File: src/rtl/irq_ctrl.sv
// ---------------------------------------------------------------------------
// irq_ctrl
//   Interrupt controller between NSRC asynchronous interrupt lines and the
//   fetch unit. Each line is synchronized and rising-edge detected. An edge
//   latches a pending bit. A three-state FSM (IDLE/REQ/SERVICE) presents the
//   lowest-index enabled pending source to fetch, and waits for fetch to
//   accept it. The request is withdrawn if fetch does not accept it within
//   ACK_TIMEOUT cycles.
//
// Ports
//   clk       clock, rising edge
//   rst       asynchronous, active-high reset
//   irq_in    raw interrupt lines (asynchronous, rising-edge significant)
//   mask_we   enable-mask write strobe
//   mask_in   new enable mask (1 = source enabled)
//   int_ack   one-cycle pulse from fetch: interrupt accepted
//   int_done  level from fetch: return-from-interrupt reached fetch
//   ipu_int   registered interrupt request to fetch
//   irq_id    index of the source being requested / serviced
//   pending   latched pending bits
//   busy      high while in REQ or SERVICE
// ---------------------------------------------------------------------------
module irq_ctrl #(
    parameter int NSRC        = 4,
    parameter int ACK_TIMEOUT = 15
) (
    input  logic                    clk,
    input  logic                    rst,
    input  logic [NSRC-1:0]         irq_in,
    input  logic                    mask_we,
    input  logic [NSRC-1:0]         mask_in,
    input  logic                    int_ack,
    input  logic                    int_done,
    output logic                    ipu_int,
    output logic [$clog2(NSRC)-1:0] irq_id,
    output logic [NSRC-1:0]         pending,
    output logic                    busy
);

    localparam int ID_W  = $clog2(NSRC);
    localparam int CNT_W = $clog2(ACK_TIMEOUT + 1);
    localparam logic [CNT_W-1:0] TO_LAST = CNT_W'(ACK_TIMEOUT - 1);

    typedef enum logic [1:0] {
        IDLE    = 2'd0,
        REQ     = 2'd1,
        SERVICE = 2'd2
    } state_t;

    state_t            state;
    state_t            state_nx;
    logic [ID_W-1:0]   id_nx;
    logic [CNT_W-1:0]  cnt;
    logic [CNT_W-1:0]  cnt_nx;

    logic [NSRC-1:0]   sync_p0;
    logic [NSRC-1:0]   sync_p1;
    logic [NSRC-1:0]   sync_p2;
    logic              vld_p0;
    logic              vld_p1;
    logic [NSRC-1:0]   armed;
    logic [NSRC-1:0]   mask;

    logic [NSRC-1:0]   edge_det;
    logic [NSRC-1:0]   req_vec;
    logic [NSRC-1:0]   ack_clr;

    // Lowest set index of a request vector; zero when the vector is empty.
    function automatic logic [ID_W-1:0] lowest_idx(input logic [NSRC-1:0] v);
        logic [ID_W-1:0] r;
        r = '0;
        for (int i = NSRC - 1; i >= 0; i--) begin
            if (v[i]) r = ID_W'(i);
        end
        return r;
    endfunction

    // ---- stage p0/p1: two-flop synchronizer; p2: edge-detect history ----
    // vld_p1 marks that sync_p1 holds a real sample rather than the reset
    // value. A line is only armed once a genuine low has been seen, so a line
    // already high across reset does not fire until it drops and rises again.
    always_ff @(posedge clk or posedge rst) begin
        if (rst) begin
            sync_p0 <= '0;
            sync_p1 <= '0;
            sync_p2 <= '0;
            vld_p0  <= 1'b0;
            vld_p1  <= 1'b0;
            armed   <= '0;
        end else begin
            sync_p0 <= irq_in;
            sync_p1 <= sync_p0;
            sync_p2 <= sync_p1;
            vld_p0  <= 1'b1;
            vld_p1  <= vld_p0;
            armed   <= armed | (~sync_p1 & {NSRC{vld_p1}});
        end
    end

    assign edge_det = sync_p1 & ~sync_p2 & armed;
    assign req_vec  = pending & mask;

    always_comb begin
        for (int i = 0; i < NSRC; i++) begin
            ack_clr[i] = (state == REQ) && int_ack && (irq_id == ID_W'(i));
        end
    end

    // ---- pending latch and enable mask ----
    // A new edge on the acknowledged source wins over the clear.
    always_ff @(posedge clk or posedge rst) begin
        if (rst) begin
            pending <= '0;
            mask    <= '1;
        end else begin
            pending <= (pending & ~ack_clr) | edge_det;
            if (mask_we) mask <= mask_in;
        end
    end

    // ---- FSM next state ----
    always_comb begin
        state_nx = state;
        id_nx    = irq_id;
        cnt_nx   = cnt;
        unique case (state)
            IDLE: begin
                cnt_nx = '0;
                if (|req_vec) begin
                    id_nx    = lowest_idx(req_vec);
                    state_nx = REQ;
                end
            end
            REQ: begin
                if (int_ack) begin
                    state_nx = SERVICE;
                    cnt_nx   = '0;
                end else if (cnt == TO_LAST) begin
                    // Withdraw; the pending bit stays and is re-arbitrated.
                    state_nx = IDLE;
                    cnt_nx   = '0;
                end else begin
                    cnt_nx = cnt + CNT_W'(1);
                end
            end
            SERVICE: begin
                if (int_done) state_nx = IDLE;
            end
            default: begin
                state_nx = IDLE;
                cnt_nx   = '0;
            end
        endcase
    end

    // ---- FSM state and registered outputs ----
    always_ff @(posedge clk or posedge rst) begin
        if (rst) begin
            state   <= IDLE;
            irq_id  <= '0;
            cnt     <= '0;
            ipu_int <= 1'b0;
            busy    <= 1'b0;
        end else begin
            state   <= state_nx;
            irq_id  <= id_nx;
            cnt     <= cnt_nx;
            ipu_int <= (state_nx == REQ);
            busy    <= (state_nx != IDLE);
        end
    end

endmodule

File: config.mk
export PLATFORM = ihp-sg13g2
export DESIGN_NAME = irq_ctrl
export DESIGN_NICKNAME = d
export VERILOG_FILES = /design/src/rtl/irq_ctrl.sv
export SDC_FILE = /design/constraint.sdc
export NUM_CORES = 1
export LEC_CHECK = 0
export ABC_CLOCK_PERIOD_IN_PS = 2220
export BUFFER_PORTS_ARGS = -buffer_cell sg13g2_buf_2
export CAP_MARGIN = 20
export CORE_MARGIN = 30
export CORE_UTILIZATION = 55
export CTS_CLUSTER_SIZE = 5
export DETAILED_ROUTE_END_ITERATION = 12
export PLACE_DENSITY = 0.81
export RECOVER_POWER = 100
export SLEW_MARGIN = 40
export SYNTH_ARGS = -nofsm -noshare
export SYNTH_HDL_FRONTEND = slang
export SYNTH_SLANG_ARGS = --single-unit
File: constraint.sdc
create_clock -name clk -period 2.22 [get_ports clk]
set_input_delay 0.222 -clock clk [delete_from_list [all_inputs] [get_ports clk]]
set_output_delay 0.222 -clock clk [all_outputs]
set_load 0.01 [all_outputs]
==> results_dict.tcl, run 1 <==
set metrics [dict create \
    synth_cell_type_count 16 \
    clockBufferDepth 2 \
    setup-violations-final 0 \
    grt_max_degree 9 \
    clk_pin_slew_ns 0.06 \
    grt_pass1_vias 871 \
    start_util_pct 56.8 \
    drt_wl_total_um 3430 \
    yosysSeqAreaShare_pct 71.5 \
    yosys-top-cells-area "dfrbpq_1 71%, o21ai_1 5.3%, a21oi_1 3.8%" \
    drv_slew 0 \
    hold_viol 0 \
    cts_setup_buffers 0 \
    grt_util_metal2_pct 7.56 \
    relSlewSlack_pct 88.6 \
    cts_resized 0 \
    numClockSinks 35 \
    track_usage_pct 3.19 \
    grt-busiest-layer "Metal2" \
    syn_avg_cell_area_um2 21.0 \
    hpwlAfterDp_um 2720 \
    crit_fanout 8 \
    cp_slowest_stage_delay_ns 0.29 \
    syn_nets 127 \
    power_density_mw_per_mm2 539 \
    critPathRequiredTime_ns 2.33 \
    period_share_pct 46.7 \
    fin_crit_ns 1.04 \
    die_h_um 126 \
    tns_ns 0 \
    rows 17 \
    cts_hold_buf 0 \
    leakagePower_nw 109 \
    io_pins 21 \
    hold_class "primary input to flip-flop" \
    critPathCaptureType "flip-flop" \
    drtIter0Drc 40 \
    dr.pass1.iters 4 \
    place.gp.congestion 0.528 \
    nWellTaps 0 \
    cts-root-buf "buf_2" \
    worst_pin_slew_ns 0.285 \
    skew_ns 0.00736 \
    synth_top_cell_area_share_pct 71.5 \
    gr-usage-metal3_pct 5.40 \
    drv_cap 0 \
    io_buffers 20 \
    synth_area_mm2 0.00240 \
    critPathKind "flip-flop to flip-flop" \
    htree_levels 3 \
    vias 880 \
    die_w_um 126 \
    die_area_mm2 0.0159 \
    grt_first_pass_wirelength_um 5450 \
    status "completed" \
    ys_seq_elements 35 \
    wl_per_cell_um 22.4 \
    clock_latency_ns 0.24 \
    ir_drop_v 0.00213 \
    max_freq_mhz 965 \
    cp.arrival_ns 1.15 \
    vias_per_cell 5.75 \
    rsz0062_at_grt "no" \
    ys_warn_count 1 \
    cpMostUsedCell "nor2b_1" \
    drive_above_1_share_pct 13.7 \
    final_antenna_net_count 0 \
    num-fill-cells 206 \
    netlist_instances 114 \
    drc_errors 0 \
    fin_area_mm2 0.00270 \
    nets 163 \
    cp_cell_sequence "nor2b_1 -> nor2b_1 -> nand4_1 -> o21ai_1" \
    grt_overflow_total 0 \
    cts_buffers 9 \
    setup.worst_path.start_class "flip-flop" \
    core_mm2 0.00423 \
    grt_util_metal4_pct 0 \
    diodes 0 \
    syn_to_final_growth_pct 12.7 \
    cts_tree "built" \
    drv_fanout 0 \
    placed_cell_area_mm2 0.00262 \
    synth.largest_area_cell "dfrbpq_1" \
    cp_slowest_cell "nor2b_1" \
    antenna_found_initial 0 \
]
## final timing paths
check,slack [ns],from,endpoint,cells after the start
worst max register to register,1.18,state[0]$_DFF_PP0_,cnt[2]$_DFFE_PP0N_,4
max in group asynchronous,1.54,rst,sync_p2[0]$_DFF_PP0_,4
min in group asynchronous,0.23,rst,armed[2]$_DFF_PP0_,2
worst max-delay path,1.18,state[0]$_DFF_PP0_,cnt[2]$_DFFE_PP0N_,4
worst min register to register,0.20,vld_p0$_DFF_PP0_,vld_p1$_DFF_PP0_,0
worst min-delay path,0.07,irq_in[2],sync_p0[2]$_DFF_PP0_,1
## final cells by class
| type | instances | area [µm²] | area share [%] |
|---|---|---|---|
| multi-input combinational | 68 | 615 | 22.8 |
| clock buffer | 9 | 81.6 | 3.02 |
| sequential | 35 | 1710 | 63.4 |
| timing repair buffer | 25 | 203 | 7.52 |
| inverter | 10 | 54.4 | 2.01 |
| clock inverter | 5 | 27.2 | 1.01 |
| tie | 1 | 7.26 | 0.268 |
## metrics by stage
| step | total power [mW] | hold WS [ns] | util, % | instances | worst slack, ns |
|---|---|---|---|---|---|
| CTS | 1.49 | 0.0651 | 64.5 | 153 | 1.31 |
| finish | 1.46 | 0.0696 | 64.0 | 153 | 1.18 |
| global route | 1.52 | 0.0354 | 64.0 | 153 | 1.08 |
| detailed placement | 1.27 | 0.185 | 61.9 | 139 | 1.29 |
| global placement | 1.26 | 0.184 | 61.9 | 139 | 1.32 |
| floorplan | 1.16 | 0.184 | - | 114 | 1.18 |
## critical path, delay by kind of cell (launching register included)
kind            cells  cell delay [ns]
compound gates      1             0.06
flops               1             0.24
simple gates        3             0.61
## metal layers
metal	routed length (µm)	share of wire (%)	up-vias
Metal4	139	4.0	2
Metal1	-	-	486
Metal5	6	0.17	-
Metal3	1580	46	29
Metal2	1710	50	363
## sequential cells by signal, summed over array words and instances, names as in the netlist, 4 cells and up
signal / count
armed: 4
cnt: 4
mask: 4
pending: 4
sync_p0: 4
sync_p1: 4
sync_p2: 4
## cell usage in the layout, fill, tap and decap left out
cell and instances:
dfrbpq_1 35, buf_2 21, inv_1 15, o21ai_1 14
buf_1 13, nand2_1 11, a21oi_1 10, nor2_1 7
nand2b_1 7, a21o_1 4, nor2b_1 3, nand3_1 3
nor3_1 3, nand3b_1 3, nand4_1 2, a22oi_1 1
tiehi 1
## power by group
part	switching, mW	total (mW)	internal, mW
clock network	0.133	0.219	0.0863
registers	0.0594	1.02	0.960
logic	0.128	0.218	0.0894
## kinds of logic (layout without fill, tap and decap cells)
| kind of cell | after synthesis | in the layout | share of synthesized area, % |
|---|---|---|---|
| AO/OA/AOI/OAI | 29 | 29 | 11.6 |
| AND/OR/NAND/NOR | 39 | 39 | 14.3 |
| flip-flops | 35 | 35 | 71.5 |
| buffers and inverters | 10 | 49 | 2.27 |
| other | 1 | 1 | 0.303 |
## synthesized netlist by cell type, drive strengths merged
cell type   n
dfrbpq     35
o21ai      14
nand2      11
a21oi      10
inv        10
nand2b      7
nor2        7
a21o        4
nand3       3
nand3b      3
nor2b       3
nor3        3
nand4       2
a22oi       1
tiehi       1
No activity file was read; power rests on OpenSTA's default activity.
==> run 2: changes to the inputs <==
ABC_AREA = 1   (was default)
ABC_CLOCK_PERIOD_IN_PS = 900   (was 2220)
CORE_UTILIZATION = 49   (was 55)
PLACE_DENSITY = 0.76   (was 0.81)
clock period = 0.9 ns   (was 2.22 ns; I/O delays follow)
==> run 2 against run 1 <==
Flip-flop and latch count is the same. Hold slack got worse by 0.050 ns. Combinational power increased to 2.7 times the previous value. Core utilization decreased by 3.0 points. Register-to-register slack worse by 1.1 ns. Clock skew fell by 0.0045 ns. Critical path type unchanged. Critical endpoint is now busy$_DFF_PP0_.
==> results_dict.tcl, run 2 <==
set metrics [dict create \
    status "completed" \
    finalPower_mw 3.79 \
    synth_xor_area_share_pct 1.20 \
    synthSimpleGateAreaFrac_pct 15.5 \
    wl_per_cell_um 22.1 \
    max_freq_mhz 1200 \
    critPathKind "flip-flop to flip-flop" \
    antenna_found_initial 0 \
    syn_nets 138 \
    ys_seq_elements 35 \
    clockBufferDepth 2 \
    numClockSinks 35 \
    reg2reg_from "cnt[2]$_DFFE_PP0N_" \
    ir_drop_v 0.00747 \
    yosysSeqAreaShare_pct 70.7 \
    yosys-top-cells-area "dfrbpq_1 71%, nand2_1 5.7%, inv_1 4.7%" \
    die_area_mm2 0.0170 \
    rows 18 \
    setup.worst_path.start_class "flip-flop" \
    syn_to_final_growth_pct 19.9 \
    leakagePower_nw 133 \
    drv_cap 0 \
    htree_levels 3 \
    num-fill-cells 244 \
    critPathCaptureType "flip-flop" \
    place.gp.congestion 0.503 \
    rsz0062_at_grt "yes" \
    drt_wl_total_um 3810 \
    min_from "mask_in[0]" \
    drtIter0Drc 60 \
    synth_cell_type_count 14 \
    diodes 0 \
    yosysMostFrequentCell "dfrbpq_1" \
    setup_slack_ns 0.0698 \
    synthMuxAreaShare_pct 0 \
    cp.arrival_ns 0.92 \
    nets 182 \
    period_share_pct 92.2 \
    final_cell_mix "35 x dfrbpq_1, 26 x inv_1, 19 x nand2_1, 14 x buf_1, 13 x buf_2" \
    track_usage_pct 3.10 \
    ff2ff_path_depth 4 \
    synth_area_mm2 0.00242 \
    grt_overflow_total 0 \
    io_pins 21 \
    relSlewSlack_pct 91.7 \
    fin_crit_ns 0.830 \
    grt_max_degree 9 \
    grt_first_pass_wirelength_um 5820 \
    skew_ns 0.00289 \
    cts-root-buf "buf_4" \
    grt_pass1_vias 928 \
    mostFrequentLayoutCell "dfrbpq_1" \
    dr.pass1.iters 4 \
    drv_slew 0 \
    syn_avg_cell_area_um2 19.4 \
    preCtsSetupSlack_ns 0.0578 \
    netlist_instances 125 \
    hold_class "primary input to flip-flop" \
    drv_fanout 0 \
    vias 946 \
    ys.flop_type "dfrbpq_1" \
    vias_per_cell 5.50 \
    io_buffers 20 \
    synth_compound_area_share_pct 7.56 \
    crit_start "cnt[2]$_DFFE_PP0N_" \
    core_mm2 0.00477 \
    die_h_um 130 \
    setup-violations-final 0 \
    crit_fanout 4 \
    clock_latency_ns 0.21 \
    cts_buffers 9 \
    cts_tree "built" \
    hold_viol 0 \
    ys_warn_count 1 \
    die_w_um 130 \
    hpwlAfterDp_um 3000 \
    critPathRequiredTime_ns 0.99 \
    final_antenna_net_count 0 \
    nWellTaps 0 \
    synth.largest_area_cell "dfrbpq_1" \
    power_density_mw_per_mm2 1300 \
    clk_pin_slew_ns 0.04 \
    hold_end "mask[0]$_DFFE_PP1P_" \
    whs_path_depth 2 \
    rrSetupSlack_ns 0.07 \
    tns_ns 0 \
    worst_pin_slew_ns 0.208 \
    drive_above_1_share_pct 13.4 \
    synthTopCellsByCount "35 x dfrbpq_1, 21 x inv_1, 19 x nand2_1, 12 x nor2_1, 12 x o21ai_1" \
    synth_comb_area_leader "simple AND/OR/NAND/NOR gates" \
    drc_errors 0 \
    r2r_end "busy$_DFF_PP0_" \
    synth_top_cell_area_share_pct 70.7 \
    start_util_pct 50.8 \
]
## run 2: cell types whose count changed after synthesis, sizes merged, moves of 3 or more
| cell | delta |
|---|---|
| a21oi | -3 |
| inv | +11 |
| nor2 | +5 |
| a21o | -4 |
| nand2b | -7 |
| nand2 | +8 |
## run 2: worst max-delay path by stage
stage | endpoint | slack, ns | cells after the start
final | busy$_DFF_PP0_ | 0.07 | 4
after CTS | cnt[1]$_DFFE_PP0N_ | 0.02 | 4
after detailed placement | cnt[1]$_DFFE_PP0N_ | 0.06 | 4
after global routing | busy$_DFF_PP0_ | 0.008 | 6
after global placement | cnt[1]$_DFFE_PP0N_ | 0.13 | 4
after floorplan | cnt[1]$_DFFE_PP0N_ | 0.21 | 4
## run 2: cells by family after synthesis
logic type	after synthesis
AO/OA/AOI/OAI	20
XOR/XNOR	2
buffers and inverters	21
flip-flops	35
other	1
AND/OR/NAND/NOR	46
## run 2: layer usage
metal   routed length, µm  up-vias  GRT usage (%)
Metal1                  -      515              -
Metal2               2170      420           7.95
Metal3               1600       11           4.79
Metal4                 39        0              0
Metal5                  0        -              0
## run 2: power by group
part           internal, mW  total (mW)  switching (mW)
logic                 0.231       0.578           0.347
registers              2.37        2.49           0.127
clock network         0.382       0.721           0.338
## run 2: worst max-delay path: stages (launching register included)
cell	delay (ns)
dfrbpq_1	0.22
nand3_1	0.14
o21ai_1	0.16
buf_1	0.12
nand3_1	0.07
## run 2: stage by stage
stage | instances | hold WS, ns | utilization (%) | area, µm²
floorplan | 125 | 0.122 | - | 2430
global placement | 150 | 0.181 | 55.4 | 2640
detailed placement | 150 | 0.181 | 55.4 | 2640
CTS | 168 | 0.00131 | 60.1 | 2870
global route | 172 | 0.00847 | 61.0 | 2910
finish | 172 | 0.0198 | 61.0 | 2910
## run 2: final cells by class
class	instances	area [µm²]	share of cell area (%)
clock buffer	9	131	4.49
clock inverter	5	27.2	0.936
inverter	21	114	3.93
multi-input combinational	68	595	20.5
sequential	35	1710	59.0
tie	1	7.26	0.250
timing repair buffer	33	318	10.9
## run 2: what timing repair did
item | CTS | global route
hold endpoints to repair | 4 | 2
gates resized for setup | 0 | 1
endpoints found under the setup margin | 0 | 2
hold buffers | 4 | 2
setup buffers | 0 | 2
